File: src/rtl/rv_mem_pkg.sv
// Shared load/store encodings and MEM-stage FSM states for the RV32I memory stage.
package rv_mem_pkg;

  localparam logic [2:0] F3_LB  = 3'b000;
  localparam logic [2:0] F3_LH  = 3'b001;
  localparam logic [2:0] F3_LW  = 3'b010;
  localparam logic [2:0] F3_LBU = 3'b100;
  localparam logic [2:0] F3_LHU = 3'b101;
  localparam logic [2:0] F3_SB  = 3'b000;
  localparam logic [2:0] F3_SH  = 3'b001;
  localparam logic [2:0] F3_SW  = 3'b010;

  typedef enum logic {
    IDLE = 1'b0,
    WAIT = 1'b1
  } mem_state_t;

endpackage

File: src/rtl/lsu_align.sv
// Byte-lane steering for the data memory: store lane shift and byte enables,
// load lane extract with sign/zero extension, and misalignment detection.
module lsu_align
  import rv_mem_pkg::*;
(
  input  logic [1:0]  addr,
  input  logic [2:0]  funct3,
  input  logic        is_mem,
  input  logic        is_store,
  input  logic [31:0] store_data,
  input  logic [31:0] rdata,
  output logic [31:0] wdata,
  output logic [3:0]  bweb,
  output logic [31:0] load_data,
  output logic        misalign
);

  logic [31:0] byte_shift;
  logic [31:0] half_shift;
  logic [7:0]  byte_v;
  logic [15:0] half_v;

  // Misalignment is judged on the size bits only, so it applies to loads and stores alike
  always_comb begin
    misalign = 1'b0;
    if (is_mem) begin
      case (funct3[1:0])
        2'b01:   misalign = addr[0];
        2'b10:   misalign = (addr != 2'b00);
        default: misalign = 1'b0;
      endcase
    end else begin
      misalign = 1'b0;
    end
  end

  // Store data is replicated across lanes; the active-low enables pick the lane
  always_comb begin
    wdata = store_data;
    bweb  = 4'hF;
    if (is_store) begin
      case (funct3)
        F3_SB: begin
          wdata = {4{store_data[7:0]}};
          bweb  = ~(4'b0001 << addr);
        end
        F3_SH: begin
          wdata = {2{store_data[15:0]}};
          bweb  = addr[1] ? 4'b0011 : 4'b1100;
        end
        F3_SW: begin
          wdata = store_data;
          bweb  = 4'b0000;
        end
        default: begin
          wdata = store_data;
          bweb  = 4'hF;
        end
      endcase
    end else begin
      wdata = store_data;
      bweb  = 4'hF;
    end
  end

  // Load lane extract followed by sign or zero extension
  always_comb begin
    byte_shift = rdata >> {addr, 3'b000};
    half_shift = rdata >> {addr[1], 4'b0000};
    byte_v     = byte_shift[7:0];
    half_v     = half_shift[15:0];
    case (funct3)
      F3_LB:   load_data = {{24{byte_v[7]}}, byte_v};
      F3_LBU:  load_data = {24'h000000, byte_v};
      F3_LH:   load_data = {{16{half_v[15]}}, half_v};
      F3_LHU:  load_data = {16'h0000, half_v};
      F3_LW:   load_data = rdata;
      default: load_data = rdata;
    endcase
  end

endmodule

File: src/rtl/mem_wb_stage.sv
// RV32I memory stage with ready-handshake data port, stall generation,
// and the MEM/WB pipeline register feeding write-back and forwarding.
module mem_wb_stage
  import rv_mem_pkg::*;
#(
  parameter int DM_AW = 14
) (
  input  logic             clk,
  input  logic             rst,
  input  logic [31:0]      alu_out_mem,
  input  logic [31:0]      store_data_mem,
  input  logic [4:0]       rd_addr_mem,
  input  logic             wb_en_mem,
  input  logic             mem_rd_mem,
  input  logic             mem_wr_mem,
  input  logic [2:0]       funct3_mem,
  output logic             dm_req,
  output logic             dm_we,
  output logic [DM_AW-1:0] dm_addr,
  output logic [3:0]       dm_bweb,
  output logic [31:0]      dm_wdata,
  input  logic             dm_ready,
  input  logic [31:0]      dm_rdata,
  output logic             stall_mem,
  output logic [31:0]      fw_from_mem,
  output logic [31:0]      fw_from_wb,
  output logic [31:0]      wb_data_wb,
  output logic [4:0]       rd_addr_wb,
  output logic             wb_en_wb,
  output logic             misalign_wb
);

  mem_state_t  state;
  logic        mem_op;
  logic        is_load;
  logic        misalign;
  logic        req;
  logic [31:0] load_data;

  assign mem_op  = mem_rd_mem | mem_wr_mem;
  assign is_load = mem_rd_mem & ~mem_wr_mem;

  lsu_align u_align (
    .addr       (alu_out_mem[1:0]),
    .funct3     (funct3_mem),
    .is_mem     (mem_op),
    .is_store   (mem_wr_mem),
    .store_data (store_data_mem),
    .rdata      (dm_rdata),
    .wdata      (dm_wdata),
    .bweb       (dm_bweb),
    .load_data  (load_data),
    .misalign   (misalign)
  );

  // Gating with rst drops the request the instant reset asserts, even mid-access
  assign req         = rst & ((state == WAIT) | (mem_op & ~misalign));
  assign dm_req      = req;
  assign dm_we       = req & mem_wr_mem;
  assign dm_addr     = alu_out_mem[DM_AW+1:2];
  assign stall_mem   = req & ~dm_ready;
  assign fw_from_mem = alu_out_mem;
  assign fw_from_wb  = wb_data_wb;

  // Access FSM: leave IDLE only when the memory does not accept on the first cycle
  always_ff @(posedge clk or negedge rst) begin
    if (!rst) begin
      state <= IDLE;
    end else begin
      case (state)
        IDLE:    state <= stall_mem ? WAIT : IDLE;
        WAIT:    state <= dm_ready ? IDLE : WAIT;
        default: state <= IDLE;
      endcase
    end
  end

  // MEM/WB register; a stalled cycle inserts a bubble so each instruction writes once
  always_ff @(posedge clk or negedge rst) begin
    if (!rst) begin
      wb_data_wb  <= 32'h0000_0000;
      rd_addr_wb  <= 5'd0;
      wb_en_wb    <= 1'b0;
      misalign_wb <= 1'b0;
    end else if (stall_mem) begin
      wb_en_wb    <= 1'b0;
      misalign_wb <= 1'b0;
    end else begin
      rd_addr_wb  <= rd_addr_mem;
      wb_en_wb    <= wb_en_mem & (rd_addr_mem != 5'd0) & ~misalign;
      wb_data_wb  <= is_load ? load_data : alu_out_mem;
      misalign_wb <= misalign;
    end
  end

endmodule

File: config.mk
export PLATFORM = ihp-sg13g2
export DESIGN_NAME = mem_wb_stage
export DESIGN_NICKNAME = d
export VERILOG_FILES = /design/src/rtl/rv_mem_pkg.sv /design/src/rtl/lsu_align.sv /design/src/rtl/mem_wb_stage.sv
export SDC_FILE = /design/constraint.sdc
export NUM_CORES = 1
export LEC_CHECK = 0
export BUFFER_PORTS_ARGS = -buffer_cell sg13g2_buf_1
export CORE_ASPECT_RATIO = 2
export CORE_MARGIN = 30
export CORE_UTILIZATION = 48
export CTS_BUF_LIST = sg13g2_buf_16
export DETAILED_ROUTE_END_ITERATION = 7
export HOLD_SLACK_MARGIN = 0.03
export PLACE_DENSITY = 0.95
export SYNTH_ARGS = -nofsm -noshare
export SYNTH_HDL_FRONTEND = slang
export SYNTH_HIERARCHICAL = 1
export SYNTH_SLANG_ARGS = --single-unit
File: constraint.sdc
create_clock -name clk -period 2.02 [get_ports clk]
set_clock_uncertainty 0.1 [all_clocks]
set_input_delay 0 -clock clk [delete_from_list [all_inputs] [get_ports clk]]
set_output_delay 0 -clock clk [all_outputs]
set_load 0.01 [all_outputs]
==> results of run 1 <==
-- state kept, by name (all words and copies together) (netlist names) --
register,count
wb_en_wb,1
fw_from_wb,32
misalign_wb,1
rd_addr_wb,5
state,1
-- synthesized netlist by cell type --
master	count	area, µm²
sg13g2_and2_1	8	72.58
sg13g2_inv_1	5	27.22
sg13g2_a21oi_2	1	14.52
sg13g2_nor2b_1	4	36.29
sg13g2_buf_1	94	682.2
sg13g2_nand2_1	18	130.6
sg13g2_nor2b_2	1	12.70
sg13g2_mux2_1	96	1742
sg13g2_a21oi_1	15	136.1
sg13g2_nor4_1	2	21.77
sg13g2_a21o_1	16	203.2
sg13g2_nand3_1	3	27.22
sg13g2_a22oi_1	22	238.7
sg13g2_nor3_2	5	81.65
sg13g2_buf_2	6	54.43
sg13g2_buf_8	5	117.9
sg13g2_inv_2	1	7.258
sg13g2_nand3b_1	1	12.70
sg13g2_nor2_2	2	21.77
sg13g2_buf_4	5	72.58
sg13g2_inv_4	2	21.77
sg13g2_dfrbpq_1	40	1960
sg13g2_or2_2	1	10.89
sg13g2_nand2b_1	12	108.9
sg13g2_o21ai_1	27	244.9
sg13g2_nor2_1	5	36.29
sg13g2_nand2_2	2	21.77
-- per-layer routing --
layer | wire, µm | global-route usage
Metal4 | 650 | 0.0005953
Metal3 | 12550 | 0.1875
Metal5 | 0 | 0
Metal2 | 9031 | 0.1982
-- where the power goes --
part | total [W] | switching, W | internal (W)
combinational | 0.000612 | 0.000331 | 0.000281
clock | 0.000884 | 0.000239 | 0.000646
sequential | 0.00121 | 0.0000438 | 0.00116
total | 0.00270 | 0.000613 | 0.00209
-- repair_timing --
| action | CTS | global route |
|---|---|---|
| hold endpoints to repair | 7 | 0 |
| resized for setup | 0 | 0 |
| setup endpoints to repair | 0 | 0 |
| hold buffers | 8 | 0 |
-- cells by family (layout without fill, tap and decap cells) --
family,Yosys count,count (layout),share of synthesized area
AOI/OAI and AO/OA,81,81,0.1369
muxes,96,96,0.2847
buffers and inverters,118,331,0.1608
and+or+nand+nor,64,64,0.09728
DFF,40,40,0.3203
-- worst max-delay path by stage --
stage / startpoint / cells after the start / end
2_1_floorplan: funct3_mem[1] / 10 / fw_from_wb[10]
3_3_place_gp: alu_out_mem[1] / 11 / fw_from_wb[22]
3_5_place_dp: alu_out_mem[1] / 11 / fw_from_wb[24]
4_1_cts: alu_out_mem[1] / 11 / fw_from_wb[24]
5_1_grt: alu_out_mem[1] / 11 / fw_from_wb[29]
6_report: alu_out_mem[1] / 10 / wb_en_wb
-- layout make-up --
cell class | instances | area share
Inverter | 8 | 0.007057
Clock buffer | 9 | 0.05122
Multi-Input combinational cell | 241 | 0.3984
Timing Repair Buffer | 314 | 0.2975
Sequential cell | 40 | 0.2458
-- per-stage QoR --
step | utilization | setup WS (ns) | power [W] | area (µm²)
finish | 0.6339 | 0.4709 | 0.002703 | 7971
CTS | 0.6339 | 0.5275 | 0.002718 | 7971
global route | 0.6339 | 0.4193 | 0.002806 | 7971
detailed placement | 0.5911 | 0.3556 | 0.001813 | 7432
global placement | 0.5911 | 0.4694 | 0.001791 | 7432
floorplan | - | 0.7041 | 0.001563 | 6118
-- worst min-delay path: stages --
cell,delay (ns)
sg13g2_buf_1,0.06
sg13g2_mux2_1,0.10
sg13g2_mux2_1,0.09
==> results_tabular.tex, run 1 <==
\begin{tabular}{lr}
\hline
Metric & Value \\
\hline
\multicolumn{2}{l}{\textbf{Finish}} \\
Net total in the final layout & 724 \\
Most common library cell in the layout ignoring fill and taps & sg13g2\_buf\_1 \\
ANT cells & 0 \\
Share of final-layout standard cells stronger than drive strength 1 & 0.04412 \\
Synth-to-layout area growth & 30.28\% \\
Combined area of the multi-input logic cells & 3175 µm² \\
Commonest non-fill, non-tap cells in the layout & sg13g2\_buf\_1 (303), sg13g2\_mux2\_1 (96), sg13g2\_dfrbpq\_1 (40) \\
FILL cells & 635 \\
Combined flip-flop and latch cell area & around 2000 µm² \\
Final instance count without filler cells & 612 \\
\multicolumn{2}{l}{\textbf{Die}} \\
Die width & 139.8 µm \\
Num rows & 42 \\
Tap cell count & 0 \\
Total die area & slightly above 30000 µm² \\
Total core area & 12570 µm² \\
Initial standard-cell utilization of the core & 0.4866 \\
Io pins & between 200 and 300 \\
Height of the die & 219.7 µm \\
\multicolumn{2}{l}{\textbf{Critical path}} \\
Critical path data required time & 1.96 ns \\
Critical path capture point type & flop \\
Reg-to-reg critical path endpoint & wb\_en\_wb \\
Worst setup path category & input pin to flop \\
Path depth of the worst reg2reg path & 4 \\
Crit path DAT & 1.48 ns \\
Crit path launch type & input pin \\
Combined buffer and inverter count along the critical path & 4 \\
Longest individual stage delay on the worst path & 0.40 ns \\
Cells along the critical path & buf\_1, inv\_2, a21oi\_1, a22oi\_1, nor2b\_1, inv\_4, a21oi\_2, nor3\_2, nor4\_1, dlygate4sd3\_1 \\
Minimum setup slack among reg-to-reg paths & 0.78 ns \\
Dominant delay contributor by cell family on the critical path & buffers and inverters \\
Launch instance of the worst register-to-register path & state \\
Slowest-stage cell, CP & sg13g2\_dlygate4sd3\_1 \\
Critical Path Fanout Max & 8 \\
\multicolumn{2}{l}{\textbf{Global routing}} \\
Number of global-route vias before repair & approximately 3700 \\
Leftover overflow at the end of global routing & 0 \\
First-pass GRT wire length & 31.09 mm \\
Largest net degree at the start of global routing & 9 \\
GRT Util Overall & 0.09661 \\
Antenna violations before repair & 0 \\
\multicolumn{2}{l}{\textbf{Yosys}} \\
Synth Register Bits & 40 \\
Number of instances in the synthesized netlist & 399 \\
Synth warn & 4 \\
Register area share after synthesis & 0.3203 \\
Net Count, Synth & 509 \\
Count of unique library cells instantiated by Yosys & 27 \\
Cell area after synthesis & 6118 µm² \\
Average size of a mapped cell & $\sim$15 µm² \\
\multicolumn{2}{l}{\textbf{Place}} \\
Final HPWL DP & 19.68 mm \\
IO Port Bufs & between 200 and 300 \\
Number of instances in the placed design & 595 \\
Final GP Congestion & roughly 0.66 \\
\multicolumn{2}{l}{\textbf{Clock tree}} \\
Clock-pin slew on the worst setup and hold paths & 0.02 ns \\
Root Buffer Master & sg13g2\_buf\_16 \\
Post-CTS setup buffer count & 0 \\
TritonCTS Buffers & 9 \\
Clock latency of the later-clocked register in the worst-skew pair & 0.16 ns \\
Number of buffers on the longest clock path & 2 \\
Clock sink count & 40 \\
CTS tree & done \\
H-tree levels & 3 \\
\multicolumn{2}{l}{\textbf{STA}} \\
Min Hold Slack & 0.05253 ns \\
Final setup violation count & 0 \\
Worst max-slew margin expressed relative to the limit & 0.8405 \\
Slew at the pin closest to its max-slew limit & around 0.4 ns \\
Share of the cycle needed by the critical path after routing & 0.7669 \\
Minimum period implied by the final worst setup slack & 1.549 ns \\
Slew Viols, Final & 0 \\
Maximum clock frequency & 645.5 MHz \\
Pins over their fanout limit & 0 \\
Total Neg Setup Slack & 0 ns \\
RSZ-0062 raised after global routing & false \\
Hold Fails Final Rpt & 0 \\
\multicolumn{2}{l}{\textbf{Power and ir drop}} \\
Highest ir drop seen on vdd & about 2.7 mV \\
Static leakage & 346.7 nW \\
Total power divided by cell area & around 340 nW/µm² \\
\multicolumn{2}{l}{\textbf{Run status}} \\
Result of the run & finished clean \\
\multicolumn{2}{l}{\textbf{Min path}} \\
WHS Path Cells & 3 \\
Hold Crit Start & alu\_out\_mem[23] \\
Worst min-delay path class & input pin to flop \\
Terminating pin of the worst hold path & fw\_from\_wb[23] \\
\multicolumn{2}{l}{\textbf{Drt}} \\
Violation count after the first detailed-routing iteration & 220 \\
Detailed-route DRC error count & 0 \\
First-pass detailed-route iteration total & 4 \\
DR vias & $\sim$3500 \\
Detailed-route wire length & 22.23 mm \\
Antenna violation net count after detailed routing & 0 \\
Routed wire length per instance & 36.33 µm \\
Number of vias per cell & 5.737 \\
\multicolumn{2}{l}{\textbf{Job}} \\
Maximum capacitance violations & 0 \\
\hline
\end{tabular}
(Power assumes the default switching activity.)
==> run 2: changes to the inputs <==
- CORE_UTILIZATION: 48 -> 45
- PLACE_DENSITY: 0.95 -> 0.9
- clock period: 2.02 -> 1.55 ns (I/O delays scaled with it)
==> results_tabular.tex, run 2 (synthesized netlist as in run 1, its figures left out) <==
\begin{tabular}{lr}
\hline
Metric & Value \\
\hline
\multicolumn{2}{l}{\textbf{Clock tree}} \\
Clock sink count & 40 \\
Resized cells post-CTS & 0 \\
Clock latency of the later-clocked register in the worst-skew pair & roughly 0.16 ns \\
Root Buffer Master & sg13g2\_buf\_16 \\
H-tree levels & 3 \\
Number of buffers on the longest clock path & 2 \\
CTS tree & done \\
Clock-pin slew on the worst setup and hold paths & 0.02 ns \\
TritonCTS Buffers & 9 \\
\multicolumn{2}{l}{\textbf{Global routing}} \\
GRT Util Overall & 0.09762 \\
First-pass GRT wire length & 32.30 mm \\
Leftover overflow at the end of global routing & 0 \\
Largest net degree at the start of global routing & 9 \\
Number of global-route vias before repair & approximately 3600 \\
Antenna violations before repair & 0 \\
\multicolumn{2}{l}{\textbf{Place}} \\
IO Port Bufs & 265 \\
Final GP Congestion & 0.6546 \\
Number of instances in the placed design & around 600 \\
Final HPWL DP & roughly 21 mm \\
\multicolumn{2}{l}{\textbf{Power and ir drop}} \\
Switching Share & 0.2310 \\
Combinational Power Share & 0.227 \\
Total power consumption of the routed design & 0.003544 W \\
Total internal power & 0.002725 W \\
Highest ir drop seen on vdd & 3.070 mV \\
Fraction of power consumed by sequential logic & 0.443 \\
Total power divided by cell area & 442.6 nW/µm² \\
Static leakage & slightly below 400 nW \\
Net switching power of the design & between 0.0008 and 0.0009 W \\
Portion of total power attributed to the clock network & 0.330 \\
\multicolumn{2}{l}{\textbf{Critical path}} \\
Dominant delay contributor by cell family on the critical path & buffers and inverters \\
Critical Path Fanout Max & 6 \\
Path depth of the worst reg2reg path & 5 \\
Slowest-stage cell, CP & sg13g2\_nor4\_1 \\
Critical path data required time & 1.45 ns \\
Launch instance of the worst register-to-register path & state \\
Crit path DAT & 1.20 ns \\
Worst setup path category & input pin to flop \\
Longest individual stage delay on the worst path & 0.20 ns \\
Cells along the critical path & buf\_1, inv\_2, a21oi\_1, a22oi\_1, nor2b\_1, inv\_4, a21oi\_2, nor3\_2, buf\_2, buf\_1, nor4\_1 \\
Crit path launch type & input pin \\
Combined buffer and inverter count along the critical path & 5 \\
Critical path capture point type & flop \\
Reg-to-reg critical path endpoint & rd\_addr\_wb[2] \\
Most frequent cell on the critical path & sg13g2\_buf\_1 \\
Minimum setup slack among reg-to-reg paths & around 0.44 ns \\
\multicolumn{2}{l}{\textbf{Run status}} \\
Result of the run & finished clean \\
\multicolumn{2}{l}{\textbf{Drt}} \\
Detailed-route DRC error count & 0 \\
Detailed-route wire length & 23.44 mm \\
Antenna violation net count after detailed routing & 0 \\
First-pass detailed-route iteration total & 4 \\
Routed wire length per instance & 38.18 µm \\
Violation count after the first detailed-routing iteration & 250 \\
DR vias & 3668 \\
Number of vias per cell & 5.974 \\
\multicolumn{2}{l}{\textbf{Job}} \\
Maximum capacitance violations & 0 \\
\multicolumn{2}{l}{\textbf{STA}} \\
Pins over their fanout limit & 0 \\
Final setup violation count & 0 \\
Slew at the pin closest to its max-slew limit & between 0.2 and 0.3 ns \\
Slew Viols, Final & 0 \\
Maximum clock frequency & around 770 MHz \\
Hold Fails Final Rpt & 0 \\
Share of the cycle needed by the critical path after routing & 0.8408 \\
Minimum period implied by the final worst setup slack & between 1 and 1.5 ns \\
Min Hold Slack & 0.04536 ns \\
Worst max-slew margin expressed relative to the limit & 0.8992 \\
Total Neg Setup Slack & 0 ns \\
RSZ-0062 raised after global routing & false \\
\multicolumn{2}{l}{\textbf{Finish}} \\
Final instance count without filler cells & 614 \\
Commonest non-fill, non-tap cells in the layout & sg13g2\_buf\_1 (299), sg13g2\_mux2\_1 (96), sg13g2\_dfrbpq\_1 (40) \\
Synth-to-layout area growth & 30.90\% \\
Most common library cell in the layout ignoring fill and taps & sg13g2\_buf\_1 \\
Net total in the final layout & 726 \\
Share of final-layout standard cells stronger than drive strength 1 & 0.05212 \\
Final Util & 0.6003 \\
ANT cells & 0 \\
Flip-flop count of the largest register after layout & 32 \\
\multicolumn{2}{l}{\textbf{Die}} \\
Height of the die & between 200 and 250 µm \\
Total core area & 13340 µm² \\
Io pins & 266 \\
Total die area & 32040 µm² \\
Tap cell count & 0 \\
Num rows & 43 \\
Initial standard-cell utilization of the core & 0.4586 \\
Die width & 142.5 µm \\
\multicolumn{2}{l}{\textbf{Min path}} \\
Worst min-delay path class & input pin to flop \\
Terminating pin of the worst hold path & fw\_from\_wb[31] \\
WHS Path Cells & 3 \\
Hold Crit Start & alu\_out\_mem[31] \\
\hline
\end{tabular}
## run 2: final cells by class
type,instances,area [µm²]
Clock buffer,9,408.2
Fill cell,700,5333
Inverter,8,56.25
Multi-Input combinational cell,241,3175
Sequential cell,40,1960
Timing Repair Buffer,316,2410
## run 2: timing repair
| action | in CTS | in global routing |
|---|---|---|
| hold buffers | 9 | 0 |
| setup buffers | 0 | 0 |
| hold endpoints to repair | 9 | 0 |
## run 2: worst max-delay path by stage
stage / start / endpoint / slack [ns] / depth (start not counted)
6_report: alu_out_mem[1] / wb_en_wb / 0.25 / 11
5_1_grt: funct3_mem[1] / fw_from_wb[12] / 0.18 / 10
4_1_cts: funct3_mem[1] / fw_from_wb[11] / 0.30 / 10
3_5_place_dp: funct3_mem[1] / rd_addr_wb[2] / 0.12 / 10
3_3_place_gp: funct3_mem[0] / fw_from_wb[6] / 0.17 / 9
2_1_floorplan: funct3_mem[1] / fw_from_wb[10] / 0.23 / 10
## run 2: per-stage QoR
step / setup slack (ns) / cell area, µm²
floorplan: 0.2341 / 6118
global placement: 0.1680 / 7454
detailed placement: 0.1172 / 7454
CTS: 0.2961 / 8009
global route: 0.1815 / 8009
finish: 0.2468 / 8009
## run 2: worst register-to-register path, delay by kind of cell (launching register included)
kind            cells  stage delay (ns)
flops               1             0.20
simple gates        1             0.12
compound gates      1             0.05
buf+inv             2             0.33
mux                 1             0.19
## run 2: metal layers
metal   global-route usage  vias to the layer above  wire, µm
Metal5                   0                        -         0
Metal4            0.005728                        0      1233
Metal2              0.2425                     1700     11470
Metal1                   -                     1779         -
Metal3              0.1513                      189     10740
## run 2: power groups by stage
stage | combinational (W) | clock, W | sequential (W)
6_report | 0.000806 | 0.00117 | 0.00157
5_1_grt | 0.000871 | 0.00121 | 0.00158
4_1_cts | 0.000808 | 0.00118 | 0.00157
3_5_place_dp | 0.000790 | 0 | 0.00158
3_3_place_gp | 0.000770 | 0 | 0.00157
2_1_floorplan | 0.000452 | 0 | 0.00159
==> run 3: changes to the inputs <==
- CORE_UTILIZATION: 45 -> 40
- PLACE_DENSITY: 0.9 -> 0.85
- clock period: 1.55 -> 1.1 ns (I/O delays scaled with it)
==> results_tabular.tex, run 3 (synthesized netlist as in run 1, its figures left out) <==
\begin{tabular}{lr}
\hline
Metric & Value \\
\hline
\multicolumn{2}{l}{\textbf{Run status}} \\
Result of the run & finished clean \\
\multicolumn{2}{l}{\textbf{Die}} \\
Num rows & 46 \\
Die width & 147.5 µm \\
Io pins & 266 \\
Initial standard-cell utilization of the core & 0.4050 \\
Tap cell count & 0 \\
Total core area & 15110 µm² \\
Total die area & 34640 µm² \\
Height of the die & 234.9 µm \\
\multicolumn{2}{l}{\textbf{Finish}} \\
Most common library cell in the layout ignoring fill and taps & sg13g2\_buf\_1 \\
ANT cells & 0 \\
Combined area of the multi-input logic cells & 3190 µm² \\
FILL cells & 793 \\
Combined flip-flop and latch cell area & about 2000 µm² \\
Final Util & 0.5673 \\
Commonest non-fill, non-tap cells in the layout & sg13g2\_buf\_1 (313), sg13g2\_mux2\_1 (96), sg13g2\_dfrbpq\_1 (40) \\
Share of final-layout standard cells stronger than drive strength 1 & 0.09604 \\
Net total in the final layout & 768 \\
Flip-flop count of the largest register after layout & 32 \\
Synth-to-layout area growth & 40.07\% \\
Final instance count without filler cells & 656 \\
\multicolumn{2}{l}{\textbf{Critical path}} \\
Minimum setup slack among reg-to-reg paths & roughly 0.15 ns \\
Longest individual stage delay on the worst path & 0.22 ns \\
Critical path capture point type & flop \\
Capturing instance or port of the critical path & fw\_from\_wb[28] \\
Critical path data required time & 1.04 ns \\
Slowest-stage cell, CP & sg13g2\_nor2b\_1 \\
Cells along the critical path & buf\_1, buf\_2, nor2b\_1, buf\_8, buf\_8, mux2\_1, mux2\_1 \\
Start point of the critical path & mem\_wr\_mem \\
Logic depth of the worst path, buffers included & 7 \\
Crit path DAT & between 0.9 and 1 ns \\
Combined buffer and inverter count along the critical path & 4 \\
Critical Path Fanout Max & 8 \\
Reg-to-reg critical path endpoint & fw\_from\_wb[10] \\
Worst setup path category & input pin to flop \\
Path depth of the worst reg2reg path & 5 \\
Launch instance of the worst register-to-register path & state \\
Dominant delay contributor by cell family on the critical path & buffers and inverters \\
Crit path launch type & input pin \\
\multicolumn{2}{l}{\textbf{Place}} \\
Worst setup timing slack at the placement stage & -0.1801 ns \\
Number of instances in the placed design & between 600 and 700 \\
Final HPWL DP & 20.70 mm \\
IO Port Bufs & roughly 270 \\
Final GP Congestion & about 0.66 \\
\multicolumn{2}{l}{\textbf{STA}} \\
Final setup violation count & 0 \\
Slew Viols, Final & 0 \\
Maximum clock frequency & 959.8 MHz \\
Worst max-slew margin expressed relative to the limit & 0.9023 \\
Min Hold Slack & around 0.042 ns \\
Minimum period implied by the final worst setup slack & 1.042 ns \\
Min setup slack post-route & a little under 0.06 ns \\
Hold Fails Final Rpt & 0 \\
Pins over their fanout limit & 0 \\
Slew at the pin closest to its max-slew limit & 0.2451 ns \\
RSZ-0062 raised after global routing & false \\
Share of the cycle needed by the critical path after routing & 0.9472 \\
\multicolumn{2}{l}{\textbf{Clock tree}} \\
Number of buffers on the longest clock path & 2 \\
H-tree levels & 3 \\
TritonCTS Buffers & 9 \\
Clock latency of the later-clocked register in the worst-skew pair & about 0.16 ns \\
Clock-pin slew on the worst setup and hold paths & 0.02 ns \\
Root Buffer Master & sg13g2\_buf\_16 \\
CTS tree & done \\
Clock sink count & 40 \\
\multicolumn{2}{l}{\textbf{Min path}} \\
Worst min-delay path class & input pin to flop \\
\multicolumn{2}{l}{\textbf{Global routing}} \\
GRT Util Overall & 0.08904 \\
Antenna violations before repair & 0 \\
Number of global-route vias before repair & $\sim$3900 \\
Leftover overflow at the end of global routing & 0 \\
First-pass GRT wire length & 32.24 mm \\
Largest net degree at the start of global routing & 9 \\
\multicolumn{2}{l}{\textbf{Power and ir drop}} \\
Highest ir drop seen on vdd & around 5.4 mV \\
Total power divided by cell area & 595.4 nW/µm² \\
Static leakage & 479.6 nW \\
Total power consumption of the routed design & just over 0.005 W \\
\multicolumn{2}{l}{\textbf{Drt}} \\
Number of vias per cell & 5.663 \\
Antenna violation net count after detailed routing & 0 \\
Detailed-route DRC error count & 0 \\
Detailed-route wire length & $\sim$24 mm \\
First-pass detailed-route iteration total & 4 \\
DR vias & 3715 \\
Violation count after the first detailed-routing iteration & 260 \\
Routed wire length per instance & 36.07 µm \\
\multicolumn{2}{l}{\textbf{Job}} \\
Maximum capacitance violations & 0 \\
\hline
\end{tabular}
-- run 3: how the worst min path moves through the flow --
stage	start	endpoint	slack, ns	cells after the start
global route	alu_out_mem[24]	fw_from_wb[24]	0.04	3
global placement	dm_ready	state	0.05	2
floorplan	dm_ready	state	-0.05	1
finish	alu_out_mem[22]	fw_from_wb[22]	0.04	3
CTS	alu_out_mem[24]	fw_from_wb[24]	0.04	3
detailed placement	dm_ready	state	0.05	2
-- run 3: layer usage --
| metal | wire [µm] | up-vias | GRT usage |
|---|---|---|---|
| Metal3 | 12950 | 92 | 0.1687 |
| Metal2 | 10170 | 1761 | 0.1875 |
| Metal4 | 546 | 0 | 0.001054 |
| Metal1 | - | 1862 | - |
| Metal5 | 0 | - | 0 |
-- run 3: report_power, final --
group | switching [W] | internal [W] | total [W]
sequential | 0.0000814 | 0.00213 | 0.00222
clock | 0.000466 | 0.00119 | 0.00165
combinational | 0.000644 | 0.000590 | 0.00123
-- run 3: through the flow --
step	area (µm²)	TNS, ns
final	8569	0
after global routing	8569	0
after CTS	8482	0
after detailed placement	7905	-5.330
after global placement	7905	-3.718
after floorplan	6260	-3.879
-- run 3: repair_timing --
| item | CTS | global route |
|---|---|---|
| gates resized for setup | 1 | 12 |
| hold endpoints to repair | 8 | 0 |
| hold buffers | 8 | 0 |
| setup buffers | 4 | 3 |
| pin swaps | 1 | 5 |
| setup endpoints to repair | 4 | 54 |
-- run 3: area by class of cell --
type | instances | area share
clock buffers | 9 | 0.04764
inverters | 8 | 0.006564
multi-input cells | 241 | 0.3722
flip-flops and latches | 40 | 0.2287
repair buffers | 358 | 0.3449
-- run 3: worst min-delay path: cells and delay by family --
kind	cells	cell delay, ns
buffers and inverters	1	0.06
muxes	2	0.18
